Note: the PDK is modified. The flow below ran on ASAP7 with modified .lib files, in which the cells' delays, pin capacitances and power were randomly rescaled. The results are therefore not those of the original ASAP7. The other PDK files (.lef, .gds, wire RC) are unchanged.

$ cat src/rtl/timer_pkg.sv
// rtl/timer_pkg.sv - shared command, state and mode types for the timer bank
package timer_pkg;

    typedef enum logic [1:0] {
        CMD_NOP           = 2'd0,
        CMD_LOAD_ONESHOT  = 2'd1,
        CMD_LOAD_PERIODIC = 2'd2,
        CMD_STOP          = 2'd3
    } timer_cmd_e;

    typedef enum logic {
        ST_IDLE = 1'b0,
        ST_RUN  = 1'b1
    } timer_state_e;

    typedef enum logic {
        MODE_ONESHOT  = 1'b0,
        MODE_PERIODIC = 1'b1
    } timer_mode_e;

endpackage

$ cat src/rtl/timer_channel.sv
// rtl/timer_channel.sv - one timer channel: run/idle FSM, counter, compare, pulse and sticky flag
module timer_channel
    import timer_pkg::*;
#(
    parameter int CNT_W = 32
) (
    input  logic             clk,
    input  logic             rst,
    input  logic             tick_i,
    input  logic [1:0]       cmd_i,
    input  logic [CNT_W-1:0] cfg_val_i,
    input  logic             irq_clr_i,
    output logic             pulse_o,
    output logic             busy_o,
    output logic             pending_o
);

    timer_cmd_e   cmd;
    timer_state_e state_q;
    timer_mode_e  mode_q;
    logic [CNT_W-1:0] count_q;
    logic [CNT_W-1:0] compare_q;
    logic             pulse_q;
    logic             pending_q;

    assign cmd = timer_cmd_e'(cmd_i);

    // Channel FSM; an incoming command takes priority over an expiry in the same cycle.
    always_ff @(posedge clk or negedge rst) begin
        if (!rst) begin
            state_q   <= ST_IDLE;
            mode_q    <= MODE_ONESHOT;
            count_q   <= '0;
            compare_q <= '0;
            pulse_q   <= 1'b0;
            pending_q <= 1'b0;
        end else begin
            pulse_q   <= 1'b0;
            pending_q <= pending_q & ~irq_clr_i;
            case (cmd)
                CMD_LOAD_ONESHOT, CMD_LOAD_PERIODIC: begin
                    count_q   <= '0;
                    compare_q <= cfg_val_i;
                    mode_q    <= (cmd == CMD_LOAD_PERIODIC) ? MODE_PERIODIC : MODE_ONESHOT;
                    state_q   <= ST_RUN;
                end
                CMD_STOP: begin
                    if (state_q == ST_RUN) begin
                        state_q <= ST_IDLE;
                        count_q <= '0;
                    end
                end
                default: begin
                    if (state_q == ST_RUN && tick_i) begin
                        if (count_q >= compare_q) begin
                            // Expiry: set wins over a coincident clear.
                            pulse_q   <= 1'b1;
                            pending_q <= 1'b1;
                            count_q   <= '0;
                            if (mode_q == MODE_ONESHOT) begin
                                state_q <= ST_IDLE;
                            end
                        end else begin
                            count_q <= count_q + 1'b1;
                        end
                    end
                end
            endcase
        end
    end

    assign pulse_o   = pulse_q;
    assign busy_o    = (state_q == ST_RUN);
    assign pending_o = pending_q;

endmodule

$ cat src/rtl/timer_bank.sv
// rtl/timer_bank.sv - multi-channel timer with shared prescaler and aggregated interrupt
module timer_bank
    import timer_pkg::*;
#(
    parameter int NUM_CH  = 4,
    parameter int CNT_W   = 32,
    parameter int PRESC_W = 8,
    localparam int CH_W   = (NUM_CH > 1) ? $clog2(NUM_CH) : 1
) (
    input  logic               clk,
    input  logic               rst,
    input  logic               cfg_we,
    input  logic [CH_W-1:0]    cfg_ch,
    input  logic [1:0]         cfg_cmd,
    input  logic [CNT_W-1:0]   cfg_val,
    input  logic [PRESC_W-1:0] presc_div,
    input  logic [NUM_CH-1:0]  irq_clr,
    output logic [NUM_CH-1:0]  timer_pulse,
    output logic [NUM_CH-1:0]  timer_busy,
    output logic [NUM_CH-1:0]  irq_pending,
    output logic               irq
);

    logic [PRESC_W-1:0] presc_cnt_q;
    logic [PRESC_W-1:0] presc_cnt_d;
    logic               tick;
    logic [31:0]        cfg_ch_ext;
    logic               cmd_valid;

    // Compare with >= so that lowering presc_div mid-count ticks right away.
    assign tick = (presc_cnt_q >= presc_div);

    // Prescaler next state: wrap to zero on tick, otherwise count up.
    always_comb begin
        presc_cnt_d = presc_cnt_q + 1'b1;
        if (tick) begin
            presc_cnt_d = '0;
        end
    end

    // Free-running prescaler register shared by all channels.
    always_ff @(posedge clk or negedge rst) begin
        if (!rst) begin
            presc_cnt_q <= '0;
        end else begin
            presc_cnt_q <= presc_cnt_d;
        end
    end

    // Commands aimed past the last channel are dropped here.
    assign cfg_ch_ext = 32'(cfg_ch);
    assign cmd_valid  = cfg_we && (cfg_ch_ext < 32'(NUM_CH));

    for (genvar i = 0; i < NUM_CH; i++) begin : g_ch
        logic [1:0] ch_cmd;

        assign ch_cmd = (cmd_valid && cfg_ch_ext == 32'(i)) ? cfg_cmd : 2'(CMD_NOP);

        timer_channel #(
            .CNT_W (CNT_W)
        ) u_channel (
            .clk       (clk),
            .rst       (rst),
            .tick_i    (tick),
            .cmd_i     (ch_cmd),
            .cfg_val_i (cfg_val),
            .irq_clr_i (irq_clr[i]),
            .pulse_o   (timer_pulse[i]),
            .busy_o    (timer_busy[i]),
            .pending_o (irq_pending[i])
        );
    end

    assign irq = |irq_pending;

endmodule
$ cat config.mk
export PLATFORM = asap7
export DESIGN_NAME = timer_bank
export DESIGN_NICKNAME = d
export VERILOG_FILES = /design/src/rtl/timer_pkg.sv /design/src/rtl/timer_channel.sv /design/src/rtl/timer_bank.sv
export SDC_FILE = /design/constraint.sdc
export NUM_CORES = 1
export LEC_CHECK = 0
export BC_NLDM_LIB_FILES = /design/modified/asap7sc7p5t_AO_RVT_FF_nldm_211120.lib /design/modified/asap7sc7p5t_INVBUF_RVT_FF_nldm_220122.lib /design/modified/asap7sc7p5t_OA_RVT_FF_nldm_211120.lib /design/modified/asap7sc7p5t_SIMPLE_RVT_FF_nldm_211120.lib /design/modified/asap7sc7p5t_SEQ_RVT_FF_nldm_220123.lib
export BUFFER_PORTS_ARGS = -buffer_cell BUFx2_ASAP7_75t_R
export CORE_ASPECT_RATIO = 0.5
export CORE_MARGIN = 1.5
export CORE_UTILIZATION = 63
export CORNER = BC
export DETAILED_ROUTE_END_ITERATION = 16
export HOLD_SLACK_MARGIN = 8.0
export PLACE_DENSITY_LB_ADDON = 0.1
export SETUP_SLACK_MARGIN = 10.0
export SYNTH_ARGS = -nofsm -noshare
export SYNTH_HDL_FRONTEND = slang
export SYNTH_HIERARCHICAL = 1
export SYNTH_MINIMUM_KEEP_SIZE = 0
export SYNTH_SLANG_ARGS = --single-unit
$ cat constraint.sdc
# times in ps, capacitances in fF
create_clock -name clk -period 740 [get_ports clk]
set_clock_uncertainty 10 [all_clocks]
set_input_delay 222 -clock clk [delete_from_list [all_inputs] [get_ports clk]]
set_output_delay 222 -clock clk [all_outputs]
set_load 2 [all_outputs]
$ cat asap7_excerpts/config.mk
# Some lines of asap7/config.mk
# The design's config.mk overrides what is set with ?=.
export DONT_USE_CELLS          = *x1p*_ASAP7* *xp*_ASAP7*
export DONT_USE_CELLS          += SDF* ICG*
export PLACE_DENSITY ?= 0.60
export MIN_ROUTING_LAYER       ?= M2
export MIN_CLK_ROUTING_LAYER   ?= M4
export MAX_ROUTING_LAYER       ?= M7
$ cat asap7_excerpts/tech.lef
# Some lines of asap7/lef/asap7_tech_1x_201209.lef
LAYER M1
  TYPE ROUTING ;
  DIRECTION VERTICAL ;
  PITCH 0.036 ;
  WIDTH 0.018 ;
END M1
LAYER M2
  TYPE ROUTING ;
  DIRECTION HORIZONTAL ;
  WIDTH 0.018 ;
  PITCH 0.045 0.036 ;
END M2
LAYER M3
  TYPE ROUTING ;
  DIRECTION VERTICAL ;
  PITCH 0.036 ;
  WIDTH 0.018 ;
END M3
LAYER M4
  TYPE ROUTING ;
  DIRECTION HORIZONTAL ;
  PITCH 0.048 ;
  WIDTH 0.024 ;
END M4
LAYER M5
  TYPE ROUTING ;
  DIRECTION VERTICAL ;
  PITCH 0.048 ;
  WIDTH 0.024 ;
END M5
LAYER M6
  TYPE ROUTING ;
  DIRECTION HORIZONTAL ;
  PITCH 0.064 ;
  WIDTH 0.032 ;
END M6
LAYER M7
  TYPE ROUTING ;
  DIRECTION VERTICAL ;
  PITCH 0.064 ;
  WIDTH 0.032 ;
  TYPE ROUTING ;
  DIRECTION VERTICAL ;
END M7
# Some lines of asap7/lef/asap7sc7p5t_28_R_1x_220121a.lef
SITE asap7sc7p5t
  CLASS CORE ;
  SIZE 0.054 BY 0.270 ;
END asap7sc7p5t
$ cat asap7_excerpts/setRC.tcl
# Some lines of asap7/setRC.tcl
# Resistance in kohm and capacitance in fF, per um of wire. Final timing uses extracted values instead.
set_layer_rc -layer M2 -resistance 4.62311E-02 -capacitance 1.84542E-01
set_layer_rc -layer M3 -resistance 3.63251E-02 -capacitance 1.53955E-01
set_layer_rc -layer M4 -resistance 2.03083E-02 -capacitance 1.89434E-01
set_layer_rc -layer M5 -resistance 1.93005E-02 -capacitance 1.71593E-01
set_layer_rc -layer M6 -resistance 1.18619E-02 -capacitance 1.76146E-01
set_layer_rc -layer M7 -resistance 1.25311E-02 -capacitance 1.47030E-01
set_wire_rc -signal -resistance 3.23151E-02 -capacitance 1.73323E-01
set_wire_rc -clock -resistance 5.13971E-02 -capacitance 1.44549E-01
$ cat asap7_excerpts/modified/cells.lib
/* modified .lib (not the original values) */
/* An excerpt, not the whole library; the values are the modified ones that the flow read. It holds,
   for a selection of cell families, the type with the most instances after synthesis. Some cells of
   the worst setup path after synthesis are included. Some of that path's arcs have their delay
   table, with only the index points near the path's slews and loads. Where several tables fit an
   arc's edges, the slowest sets its delay; tables that set no delay on this path are left out. The
   other tables are samples, cut to their first index points. All files have the units and
   conditions of the first. Other cells, attributes and tables are omitted. */
/* /design/modified/asap7sc7p5t_AO_RVT_FF_nldm_211120.lib (modified) */
library (asap7sc7p5t_AO_RVT_FF_nldm_211120) {
  delay_model : table_lookup;
  capacitive_load_unit (1,ff);
  leakage_power_unit : "1pW";
  time_unit : "1ps";
  voltage_unit : "1V";
  nom_voltage : 0.77;
  lu_table_template (delay_template_7x7_x1) {
    variable_1 : input_net_transition;
    variable_2 : total_output_net_capacitance;
  }
  power_lut_template (power_template_7x7_x1) {
    variable_1 : input_transition_time;
    variable_2 : total_output_net_capacitance;
  }
  cell (AO21x1_ASAP7_75t_R) {
    area : 0.08748;
    leakage_power () {
      value : 100.879;
    }
    pin (Y) {
      direction : output;
      function : "(A1 * A2) + (B)";
      max_capacitance : 46.08;
      internal_power () {
        related_pin : "B";
        when : "(!A1 * !A2)";
        rise_power (power_template_7x7_x1) {
          index_1 ("5, 10, 20");
          index_2 ("0.72, 1.44");
          values ( \
            "0.0971591, 0.10173", \
            "0.092494, 0.0962551", \
            "0.0897624, 0.0931718" \
          );
        }
      }
    }
    pin (A1) {
      direction : input;
      capacitance : 0.514607;
    }
    pin (A2) {
      direction : input;
      capacitance : 0.526364;
    }
    pin (B) {
      direction : input;
      capacitance : 0.526604;
    }
  }
  cell (AO221x1_ASAP7_75t_R) {
    area : 0.1458;
    pin (Y) {
      direction : output;
      function : "(A1 * A2) + (B1 * B2) + (C)";
      max_capacitance : 46.08;
      timing () {
        related_pin : "C";
        timing_sense : positive_unate;
        timing_type : combinational;
        when : "(A1 * !A2 * B1 * !B2)";
        cell_fall (delay_template_7x7_x1) {
          index_1 ("10, 20");
          index_2 ("0.72, 1.44, 2.88");
          values ( \
            "40.6697, 45.4077, 53.2513", \
            "44.8336, 49.5582, 57.4143" \
          );
        }
      }
    }
    pin (A1) {
      direction : input;
      capacitance : 0.43525;
    }
    pin (A2) {
      direction : input;
      capacitance : 0.406876;
    }
    pin (B1) {
      direction : input;
      capacitance : 0.473461;
    }
    pin (B2) {
      direction : input;
      capacitance : 0.446196;
    }
    pin (C) {
      direction : input;
      capacitance : 0.443562;
    }
  }
}
/* /design/modified/asap7sc7p5t_INVBUF_RVT_FF_nldm_220122.lib (modified) */
library (asap7sc7p5t_INVBUF_RVT_FF_nldm_211120) {
  lu_table_template (delay_template_7x7_x1) {
    variable_1 : input_net_transition;
    variable_2 : total_output_net_capacitance;
  }
  cell (BUFx2_ASAP7_75t_R) {
    area : 0.0729;
    leakage_power () {
      value : 120.9;
    }
    pin (Y) {
      direction : output;
      function : "A";
      max_capacitance : 92.16;
    }
    pin (A) {
      direction : input;
      capacitance : 0.565501;
    }
  }
  cell (BUFx6f_ASAP7_75t_R) {
    area : 0.1458;
    pin (Y) {
      direction : output;
      function : "A";
      max_capacitance : 184.32;
      timing () {
        related_pin : "A";
        timing_sense : positive_unate;
        timing_type : combinational;
        cell_fall (delay_template_7x7_x1) {
          index_1 ("10, 20, 40");
          index_2 ("2.88, 5.76");
          values ( \
            "14.0334, 15.7333", \
            "17.2626, 18.9889", \
            "21.8974, 23.7195" \
          );
        }
      }
    }
    pin (A) {
      direction : input;
      capacitance : 1.3065;
    }
  }
  cell (INVx1_ASAP7_75t_R) {
    area : 0.04374;
    leakage_power () {
      value : 59.0353;
    }
    pin (Y) {
      direction : output;
      function : "!A";
      max_capacitance : 46.08;
      timing () {
        related_pin : "A";
        timing_sense : negative_unate;
        timing_type : combinational;
        cell_rise (delay_template_7x7_x1) {
          index_1 ("5, 10, 20");
          index_2 ("0.72, 1.44");
          values ( \
            "6.69248, 9.2372", \
            "8.59699, 11.4041", \
            "11.2922, 15.021" \
          );
        }
      }
    }
    pin (A) {
      direction : input;
      capacitance : 0.50595;
    }
  }
}
/* /design/modified/asap7sc7p5t_OA_RVT_FF_nldm_211120.lib (modified) */
library (asap7sc7p5t_OA_RVT_FF_nldm_211120) {
  lu_table_template (delay_template_7x7_x1) {
    variable_1 : input_net_transition;
    variable_2 : total_output_net_capacitance;
  }
  cell (OA22x2_ASAP7_75t_R) {
    area : 0.1458;
    pin (Y) {
      direction : output;
      function : "(A1 * B1) + (A1 * B2) + (A2 * B1) + (A2 * B2)";
      max_capacitance : 92.16;
      timing () {
        related_pin : "B2";
        timing_sense : positive_unate;
        timing_type : combinational;
        when : "(A1 * A2 * !B1)";
        cell_fall (delay_template_7x7_x1) {
          index_1 ("10, 20, 40");
          index_2 ("1.44, 2.88, 5.76");
          values ( \
            "24.2753, 27.2916, 32.2808", \
            "28.0886, 31.0874, 36.027", \
            "34.6951, 37.7827, 42.8034" \
          );
        }
      }
    }
    pin (A1) {
      direction : input;
      capacitance : 0.494759;
    }
    pin (A2) {
      direction : input;
      capacitance : 0.526169;
    }
    pin (B1) {
      direction : input;
      capacitance : 0.456194;
    }
    pin (B2) {
      direction : input;
      capacitance : 0.500747;
    }
  }
  cell (OAI21x1_ASAP7_75t_R) {
    area : 0.11664;
    leakage_power () {
      value : 143.772;
    }
    pin (Y) {
      direction : output;
      function : "(!A1 * !A2) + (!B)";
      max_capacitance : 46.08;
      timing () {
        related_pin : "A2";
        timing_sense : negative_unate;
        timing_type : combinational;
        cell_rise (delay_template_7x7_x1) {
          index_1 ("5, 10, 20, 40");
          index_2 ("0.72, 1.44, 2.88, 5.76, 11.52, 23.04");
          values ( \
            "9.14699, 11.4005, 15.8329, 24.6311, 42.1529, 77.1703", \
            "10.5563, 12.8418, 17.2939, 26.1048, 43.6522, 78.6872", \
            "12.7468, 15.3574, 20.1706, 29.0248, 46.5724, 81.639", \
            "15.9235, 19.1114, 24.6882, 34.5528, 52.1501, 87.2604" \
          );
        }
      }
    }
    pin (A1) {
      direction : input;
      capacitance : 1.00376;
    }
    pin (A2) {
      direction : input;
      capacitance : 0.873925;
    }
    pin (B) {
      direction : input;
      capacitance : 1.1169;
    }
  }
  cell (OAI22x1_ASAP7_75t_R) {
    area : 0.1458;
    pin (Y) {
      direction : output;
      function : "(!A1 * !A2) + (!B1 * !B2)";
      max_capacitance : 46.08;
      timing () {
        related_pin : "A1";
        timing_sense : negative_unate;
        timing_type : combinational;
        when : "(!A2 * B1 * !B2)";
        cell_fall (delay_template_7x7_x1) {
          index_1 ("40, 80, 160");
          index_2 ("2.88, 5.76, 11.52");
          values ( \
            "24.9748, 33.5011, 47.6851", \
            "31.8072, 42.975, 61.2607", \
            "40.4906, 55.1038, 78.7372" \
          );
        }
      }
    }
    pin (A1) {
      direction : input;
      capacitance : 0.970088;
    }
    pin (A2) {
      direction : input;
      capacitance : 1.0815;
    }
    pin (B1) {
      direction : input;
      capacitance : 0.894556;
    }
    pin (B2) {
      direction : input;
      capacitance : 1.0119;
    }
  }
}
/* /design/modified/asap7sc7p5t_SIMPLE_RVT_FF_nldm_211120.lib (modified) */
library (asap7sc7p5t_SIMPLE_RVT_FF_nldm_250407) {
  lu_table_template (delay_template_7x7) {
    variable_1 : input_net_transition;
    variable_2 : total_output_net_capacitance;
  }
  power_lut_template (power_template_7x7) {
    variable_1 : input_transition_time;
    variable_2 : total_output_net_capacitance;
  }
  cell (AND2x2_ASAP7_75t_R) {
    area : 0.08748;
    cell_leakage_power : 135.256;
    leakage_power () {
      value : 135.256;
    }
    pin (Y) {
      direction : output;
      function : "(A * B)";
      max_capacitance : 92.16;
    }
    pin (A) {
      direction : input;
      capacitance : 0.367593;
    }
    pin (B) {
      direction : input;
      capacitance : 0.375057;
    }
  }
  cell (AND3x1_ASAP7_75t_R) {
    area : 0.08748;
    pin (Y) {
      direction : output;
      function : "(A * B * C)";
      max_capacitance : 46.08;
      timing () {
        related_pin : "B";
        timing_sense : positive_unate;
        timing_type : combinational;
        cell_rise (delay_template_7x7) {
          index_1 ("10, 20");
          index_2 ("0.72, 1.44");
          values ( \
            "21.7939, 24.9882", \
            "24.0825, 27.2946" \
          );
        }
      }
    }
    pin (A) {
      direction : input;
      capacitance : 0.424659;
    }
    pin (B) {
      direction : input;
      capacitance : 0.398091;
    }
    pin (C) {
      direction : input;
      capacitance : 0.419521;
    }
  }
  cell (MAJx2_ASAP7_75t_R) {
    area : 0.13122;
    cell_leakage_power : 288.595;
    leakage_power () {
      value : 288.595;
    }
    pin (Y) {
      direction : output;
      function : "(A * B) + (A * C) + (B * C)";
      max_capacitance : 92.16;
      timing () {
        related_pin : "A";
        timing_sense : positive_unate;
        timing_type : combinational;
        cell_rise (delay_template_7x7) {
          index_1 ("5, 10");
          index_2 ("1.44, 2.88");
          values ( \
            "28.1329, 32.4855", \
            "30.578, 34.9238" \
          );
        }
      }
    }
    pin (A) {
      direction : input;
      capacitance : 0.541273;
    }
    pin (B) {
      direction : input;
      capacitance : 1.02557;
    }
    pin (C) {
      direction : input;
      capacitance : 0.883189;
    }
  }
  cell (NAND2x1_ASAP7_75t_R) {
    area : 0.08748;
    cell_leakage_power : 148.236;
    leakage_power () {
      value : 148.236;
    }
    pin (Y) {
      direction : output;
      function : "(!A) + (!B)";
      max_capacitance : 46.08;
      timing () {
        related_pin : "A";
        timing_sense : negative_unate;
        timing_type : combinational;
        cell_rise (delay_template_7x7) {
          index_1 ("5, 10, 20");
          index_2 ("0.72, 1.44, 2.88");
          values ( \
            "11.7875, 14.8309, 20.7469", \
            "14.2788, 17.3405, 23.2967", \
            "18.6873, 22.3302, 28.5213" \
          );
        }
      }
    }
    pin (A) {
      direction : input;
      capacitance : 1.02503;
    }
    pin (B) {
      direction : input;
      capacitance : 1.02652;
    }
  }
  cell (NOR2x1_ASAP7_75t_R) {
    area : 0.08748;
    cell_leakage_power : 76.6077;
    leakage_power () {
      value : 76.6077;
    }
    pin (Y) {
      direction : output;
      function : "(!A * !B)";
      max_capacitance : 46.08;
      timing () {
        related_pin : "A";
        timing_sense : negative_unate;
        timing_type : combinational;
        cell_rise (delay_template_7x7) {
          index_1 ("5, 10, 20");
          index_2 ("0.72, 1.44");
          values ( \
            "7.75681, 9.91643", \
            "9.1501, 11.3786", \
            "10.9451, 13.6021" \
          );
        }
      }
    }
    pin (A) {
      direction : input;
      capacitance : 0.751714;
    }
    pin (B) {
      direction : input;
      capacitance : 0.761891;
    }
  }
  cell (OR3x1_ASAP7_75t_R) {
    area : 0.08748;
    cell_leakage_power : 172.552;
    leakage_power () {
      value : 172.552;
    }
    pin (Y) {
      direction : output;
      function : "(A) + (B) + (C)";
      max_capacitance : 46.08;
    }
    pin (A) {
      direction : input;
      capacitance : 0.477197;
    }
    pin (B) {
      direction : input;
      capacitance : 0.447627;
    }
    pin (C) {
      direction : input;
      capacitance : 0.471776;
    }
  }
  cell (OR5x1_ASAP7_75t_R) {
    area : 0.11664;
    pin (Y) {
      direction : output;
      function : "(A) + (B) + (C) + (D) + (E)";
      max_capacitance : 46.08;
      timing () {
        related_pin : "D";
        timing_sense : positive_unate;
        timing_type : combinational;
        cell_fall (delay_template_7x7) {
          index_1 ("5, 10");
          index_2 ("0.72, 1.44");
          values ( \
            "33.4966, 36.9254", \
            "34.5047, 37.9354" \
          );
        }
      }
    }
    pin (A) {
      direction : input;
      capacitance : 0.414158;
    }
    pin (B) {
      direction : input;
      capacitance : 0.381409;
    }
    pin (C) {
      direction : input;
      capacitance : 0.379946;
    }
    pin (D) {
      direction : input;
      capacitance : 0.380242;
    }
    pin (E) {
      direction : input;
      capacitance : 0.410004;
    }
  }
  cell (TIEHIx1_ASAP7_75t_R) {
    area : 0.04374;
    cell_leakage_power : 1.17619;
    leakage_power () {
      value : 1.17619;
    }
    pin (H) {
      direction : output;
      function : "1";
    }
  }
  cell (XNOR2x2_ASAP7_75t_R) {
    area : 0.16038;
    cell_leakage_power : 321.079;
    leakage_power () {
      value : 321.079;
    }
    pin (Y) {
      direction : output;
      function : "(A * B) + (!A * !B)";
      max_capacitance : 92.16;
      timing () {
        related_pin : "A";
        timing_sense : non_unate;
        timing_type : combinational;
        cell_rise (delay_template_7x7) {
          index_1 ("5, 10");
          index_2 ("1.44, 2.88");
          values ( \
            "40.2265, 44.6252", \
            "42.468, 46.8772" \
          );
        }
      }
      internal_power () {
        related_pin : "B";
        rise_power (power_template_7x7) {
          index_1 ("5, 10");
          index_2 ("1.44, 2.88");
          values ( \
            "1.19157, 1.21038", \
            "1.18019, 1.19787" \
          );
        }
      }
    }
    pin (A) {
      direction : input;
      capacitance : 0.833325;
    }
    pin (B) {
      direction : input;
      capacitance : 0.781042;
    }
  }
}
/* /design/modified/asap7sc7p5t_SEQ_RVT_FF_nldm_220123.lib (modified) */
library (asap7sc7p5t_SEQ_RVT_FF_nldm_220123) {
  lu_table_template (delay_template_7x7) {
    variable_1 : input_net_transition;
    variable_2 : total_output_net_capacitance;
  }
  power_lut_template (passive_power_template_7x1) {
    variable_1 : input_transition_time;
  }
  cell (DFFASRHQNx1_ASAP7_75t_R) {
    area : 0.37908;
    leakage_power () {
      value : 314.607;
    }
    pin (QN) {
      direction : output;
      function : "IQN";
      max_capacitance : 46.08;
      timing () {
        related_pin : "CLK";
        timing_sense : non_unate;
        timing_type : rising_edge;
        cell_rise (delay_template_7x7) {
          index_1 ("5, 10, 20");
          index_2 ("0.72, 1.44, 2.88");
          values ( \
            "39.53, 43.3091, 49.5468", \
            "41.1511, 44.9411, 51.1817", \
            "44.0485, 47.8388, 54.079" \
          );
        }
      }
    }
    pin (CLK) {
      direction : input;
      capacitance : 0.472963;
      internal_power () {
        when : "(!D * !RESETN * !SETN * !QN)";
        rise_power (passive_power_template_7x1) {
          index_1 ("5, 10");
          values ( \
            "0.284325, 0.280211" \
          );
        }
      }
    }
    pin (D) {
      direction : input;
      capacitance : 0.586023;
    }
    pin (RESETN) {
      direction : input;
      capacitance : 0.754734;
    }
    pin (SETN) {
      direction : input;
      capacitance : 1.09459;
    }
    ff (IQN,IQNN) {
      clear : "!SETN";
      clocked_on : "CLK";
      next_state : "!D";
      preset : "!RESETN";
    }
  }
}
# results with the modified .lib
=== Use of the excerpt's cells after synthesis ===
{| class="wikitable"
|+ Cells by type
! cell !! count !! area (µm²)
|-
| DFFASRHQNx1 || 280 || 106.142
|-
| INVx1 || 168 || 7.348
|-
| AO21x1 || 161 || 14.084
|-
| NOR2x1 || 152 || 13.297
|-
| BUFx2 || 117 || 8.529
|-
| XNOR2x2 || 105 || 16.840
|-
| AND2x2 || 76 || 6.648
|-
| AND3x1 || 72 || 6.299
|-
| OR3x1 || 56 || 4.899
|-
| NAND2x1 || 53 || 4.636
|-
| OAI21x1 || 41 || 4.782
|-
| MAJx2 || 26 || 3.412
|-
| OA22x2 || 20 || 2.916
|-
| OR5x1 || 14 || 1.633
|-
| OAI22x1 || 7 || 1.021
|-
| BUFx6f || 6 || 0.875
|-
| TIEHIx1 || 5 || 0.219
|-
| AO221x1 || 1 || 0.146
|-
| types not in the excerpt (20) || 307 || 37.806
|-
| all cells || 1667 || 241.532
|}

=== Slew, load and delay along the worst setup path after synthesis ===
Ideal clock, no wire load.

* Path kind: input -> register
* Arrival at the input port: 222.0 ps

{| class="wikitable"
|+ Arc by arc
! cell !! arc !! edge in and out !! slew at the input (ps) !! fanout !! load capacitance (fF) !! arc delay (ps) !! arrival at the output (ps)
|-
| OA211x2 || C to Y || fall to fall || 0.0 || 1 || 0.44 || 28.3 || 250.3
|-
| AO221x1 || C to Y || fall to fall || 10.5 || 1 || 0.50 || 39.4 || 289.7
|-
| OA22x2 || B2 to Y || fall to fall || 14.6 || 1 || 1.30 || 25.7 || 315.5
|-
| BUFx6f || A to Y || fall to fall || 10.4 || 9 || 4.76 || 15.3 || 330.7
|-
| OAI21x1 || A2 to Y || fall to rise || 7.8 || 16 || 12.40 || 45.7 || 376.4
|-
| OAI22x1 || A1 to Y || rise to fall || 91.5 || 9 || 4.63 || 40.1 || 416.6
|-
| OR5x1 || B to Y || fall to fall || 51.8 || 1 || 0.68 || 39.3 || 455.8
|-
| BUFx3 || A to Y || fall to fall || 12.8 || 7 || 3.57 || 17.7 || 473.6
|-
| OR5x1 || D to Y || fall to fall || 9.9 || 1 || 0.68 || 34.3 || 507.8
|-
| BUFx3 || A to Y || fall to fall || 12.2 || 6 || 3.64 || 17.6 || 525.5
|-
| OR4x1 || D to Y || fall to fall || 10.0 || 4 || 2.31 || 34.5 || 560.0
|-
| OR3x1 || C to Y || fall to fall || 19.8 || 4 || 3.04 || 31.9 || 591.9
|-
| OAI21x1 || A2 to Y || fall to rise || 21.7 || 1 || 0.40 || 11.8 || 603.7
|-
| AND3x1 || B to Y || rise to rise || 16.1 || 1 || 0.57 || 22.5 || 626.2
|-
| BUFx2 || A to Y || rise to rise || 10.3 || 1 || 0.59 || 13.8 || 640.0
|}

* Arrival: 640.0 ps
* Required time: 714.4 ps
* Slack: 74.4 ps

# results with the modified .lib
==> qor.tcl <==
set qor(total_switching_power_mw) 0.6630
set qor(detailroute.via_count) 15880
set qor(max_freq_mhz) 1593
set qor(total_routed_length_um) 4630
set qor(placement.cell_area_um2) 252.2
set qor(fraction_of_final_layout_cells_with_drive_strength_greater_than_1_pct) 23.53
set qor(chipWidth_um) 30.69
set qor(post-place-cells) 2005
set qor(initial_core_util_pct) 64.71
set qor(clkSlewWorstSetupHoldPaths_ps) 14
set qor(finalHoldViolCount) 0
set qor(reg2reg_end) {g_ch[1].u_channel/count_q[28]}
set qor(pre_cts_slack_ps) 49.83
set qor(worst_r2r_path_depth) 11
set qor(final_antenna_net_count) 0
set qor(pins_over_slew_limit) 0
set qor(grt_start_max_net_pins) 100
set qor(clock_tree_from_tritoncts) {done}
set qor(layout-area-overhead-vs-synth_pct) 6.852
set qor(worst_pin_slew_ps) 213.6
set qor(netSwitchingFraction_pct) 34.26
set qor(cts-root-to-sink-buffers) 3
set qor(cell_type_contributing_the_most_total_cell_area_after_synthesis) {DFFASRHQNx1_ASAP7_75t_R}
set qor(r2r-start) {presc_cnt_q[1]}
set qor(num-nets-final) 1947
set qor(m4RoutedLength_um) 670
set qor(height_of_the_chip_um) 16.85
set qor(grt_util_all_layers_pct) 10.67
set qor(num_io_pins) 64
set qor(grt_util_m2_pct) 27.16
set qor(ff_latch_area_um2) 106.1
set qor(ys_seq_area_share_pct) 43.95
set qor(cts.sink_count) 280
set qor(worst_ir_drop_vdd_mv) 3.457
set qor(finalInstanceArea_um2) 258.1
set qor(p_total_mw) 1.935
set qor(vias_per_cell) 7.824
set qor(grt_pass1_wl_um) 7265
set qor(clk-insertion-delay-late_ps) 71
set qor(cts_resized) 0
set qor(tns_ps) 0
set qor(synth.top_cells.by_area) {DFFASRHQNx1_ASAP7_75t_R (44%), XNOR2x2_ASAP7_75t_R (7.0%), AO21x1_ASAP7_75t_R (5.8%)}
set qor(post-route-period-util_pct) 84.80
set qor(grt_setup_unrepaired) {false}
set qor(dp_hpwl_um) 3446
set qor(p_int_mw) 1.272
set qor(setup_violations) 0
set qor(antenna_cells) 0
set qor(regToRegSetupSlack_ps) 211
set qor(clock_power_share_pct) 21.3
set qor(async_flop_share_pct) 100.0
set qor(layout_setup_ws_ps) 112.4
set qor(postSynth.topFlopCell) {DFFASRHQNx1_ASAP7_75t_R}
set qor(average_routed_wire_per_standard_cell_um) 2.281
set qor(area_taken_by_multi_input_logic_gates_um2) 117.4
set qor(timing.critical_path.arrival_ps) 678
set qor(sequentialPowerShare_pct) 39.5
set qor(post_synth_inst_count) 1667
set qor(min_delay_path_depth) 1
set qor(portBuffers) 63
set qor(firstDrtPassIters) 4
set qor(placement_row_count) 50
set qor(detail_route.wirelength.m2_um) 1654
set qor(detailedRoute.firstIterationViolations) 561
set qor(route.m3.wl_um) 2191
set qor(run_status) {complete, no violations}
set qor(crit_type) {input pin to register}
set qor(hold_ws_ps) 43.54
set qor(critPathRequiredTime_ps) 791
set qor(top_usage_layer) {M2}
set qor(max-cap-violations) 0
set qor(critical_path_peak_fanout) 10
set qor(post_layout_nonfiller_instances) 2030
set qor(die-area_um2) 517.0
set qor(ys_seq_elements) 280
set qor(cts-htree-levels) 1
set qor(worst_hold_startpoint) {g_ch[3].u_channel/count_q[31]}
set qor(setup.worst_path.end_class) {register}
set qor(final_period_minus_worst_setup_slack_ps) 627.6
set qor(gp_congestion) 0.6091
set qor(ctsRootBufferMaster) {BUFx8_ASAP7_75t_R}
set qor(grt_use_m4_pct) 2.964
set qor(avgSynthCellArea_um2) 0.1449
set qor(powerDensity_nw_per_um2) 7498
set qor(grtUsagem3_pct) 20.66
set qor(cts_buffers) 15
set qor(postCtsHoldBufs) 0
set qor(design.core.area_um2) 373.2
set qor(yosys.cell_types.count) 38
set qor(synth_largest_type_area_fraction_pct) 43.95
set qor(fillers) 1902
set qor(cts_post_setup_buffers_inserted) 0
set qor(core_occupancy_in_the_finished_layout_pct) 69.14
set qor(comb_power_share_pct) 39.3
set qor(hold_end) {g_ch[3].u_channel/count_q[31]}
set qor(post_synth_instance_area_um2) 241.5
set qor(first_global_vias) 14270
set qor(leakage_power_summed_over_all_cells_nw) 222.9
set qor(drc_errors) 0
set qor(timing.hold.worst.class) {register to register}
set qor(timing.slew.headroom_pct) 33.26
set qor(grt_remaining_overflow) 0
set qor(crit_path_start_kind) {input pin}
set qor(yosys_warnings) 36
## cell usage in the layout (no fill, tap or decap), drive strengths merged
cell type,n
AND2,76
AND3,72
AND4,26
AND5,12
AO21,161
AO22,39
AO221,1
AO222,5
AO32,3
AOI21,8
AOI211,7
AOI22,3
BUF,88
CKINVDC,1
DFFASRHQN,280
INV,175
MAJ,26
NAND2,53
NAND3,4
NOR2,152
OA21,19
OA211,27
OA22,20
OA221,8
OA222,4
OAI21,41
OAI22,7
OR2,38
OR3,57
OR4,51
OR5,14
TIEHI,280
XNOR2,123
XOR2,23
## layout make-up
class                      instances  share of cell area, %
multi-input combinational       1080                  45.49
sequential                       280                  41.13
tie                              280                  4.745
inverter                         168                  2.847
timing repair buffer              71                  2.090
clock buffer                      17                  1.830
tap                              126                  1.424
clock inverter                     8                 0.4463
## synthesized netlist by cell type (all sizes together), types with 8 or more instances
master,count
DFFASRHQN,280
INV,168
AO21,161
NOR2,152
BUF,134
XNOR2,123
AND2,76
AND3,72
OR3,57
NAND2,53
OR4,51
OAI21,41
AO22,39
OR2,38
OA211,27
AND4,26
MAJ,26
XOR2,23
OA22,20
OA21,19
OR5,14
AND5,12
AOI21,8
OA221,8
## metal layers
layer | vias up | part of all wire, %
M5 | 2 | 2.4
M2 | 8964 | 36
M4 | 113 | 14
M3 | 1056 | 47
M6 | 0 | 0
M7 | - | 0
M1 | 5748 | -
## power by group through the flow
stage | registers, mW | logic (mW) | clock network [mW]
finish | 0.764 | 0.760 | 0.412
global route | 0.777 | 0.793 | 0.429
CTS | 0.762 | 0.756 | 0.413
detailed placement | 0.769 | 0.754 | 0
global placement | 0.764 | 0.738 | 0
floorplan | 0.731 | 0.776 | 0
## worst max-delay path by stage
stage	startpoint	to	slack, ps	cells past startpoint
5_1_grt	presc_div[1]	g_ch[0].u_channel/count_q[28]	104	12
2_1_floorplan	presc_div[1]	g_ch[3].u_channel/count_q[30]	74	15
3_5_place_dp	presc_div[4]	g_ch[0].u_channel/count_q[28]	50	11
3_3_place_gp	presc_div[4]	g_ch[0].u_channel/count_q[28]	58	11
6_report	presc_div[4]	g_ch[0].u_channel/count_q[28]	112	11
4_1_cts	presc_div[4]	g_ch[0].u_channel/count_q[28]	118	11
## registers in the layout (all words and copies together), names as in the netlist
signal                    flops
g_ch.u_channel/pending_o      4
g_ch.u_channel/pulse_o        4
presc_cnt_q                   8
g_ch.u_channel/count_q      128
g_ch.u_channel/busy_o         4
g_ch.u_channel/mode_q         4
g_ch.u_channel/compare_q    128
## worst max-delay path, stage by stage
cell	delay, ps
BUFx2_ASAP7_75t_R	12
XNOR2x2_ASAP7_75t_R	46
OR5x1_ASAP7_75t_R	53
OAI21x1_ASAP7_75t_R	50
OAI22x1_ASAP7_75t_R	41
OR4x1_ASAP7_75t_R	48
OR4x1_ASAP7_75t_R	44
OR5x1_ASAP7_75t_R	59
OR5x1_ASAP7_75t_R	43
XNOR2x1_ASAP7_75t_R	30
AND2x2_ASAP7_75t_R	20
## cell families after synthesis
group / synth area share [%]
other cells: 0.09055
xor+xnor: 9.827
fa+ha+maj: 1.413
compound gates: 16.37
simple gates: 21.02
flops: 43.95
buf+inv: 7.334
(Power assumes the default switching activity.)
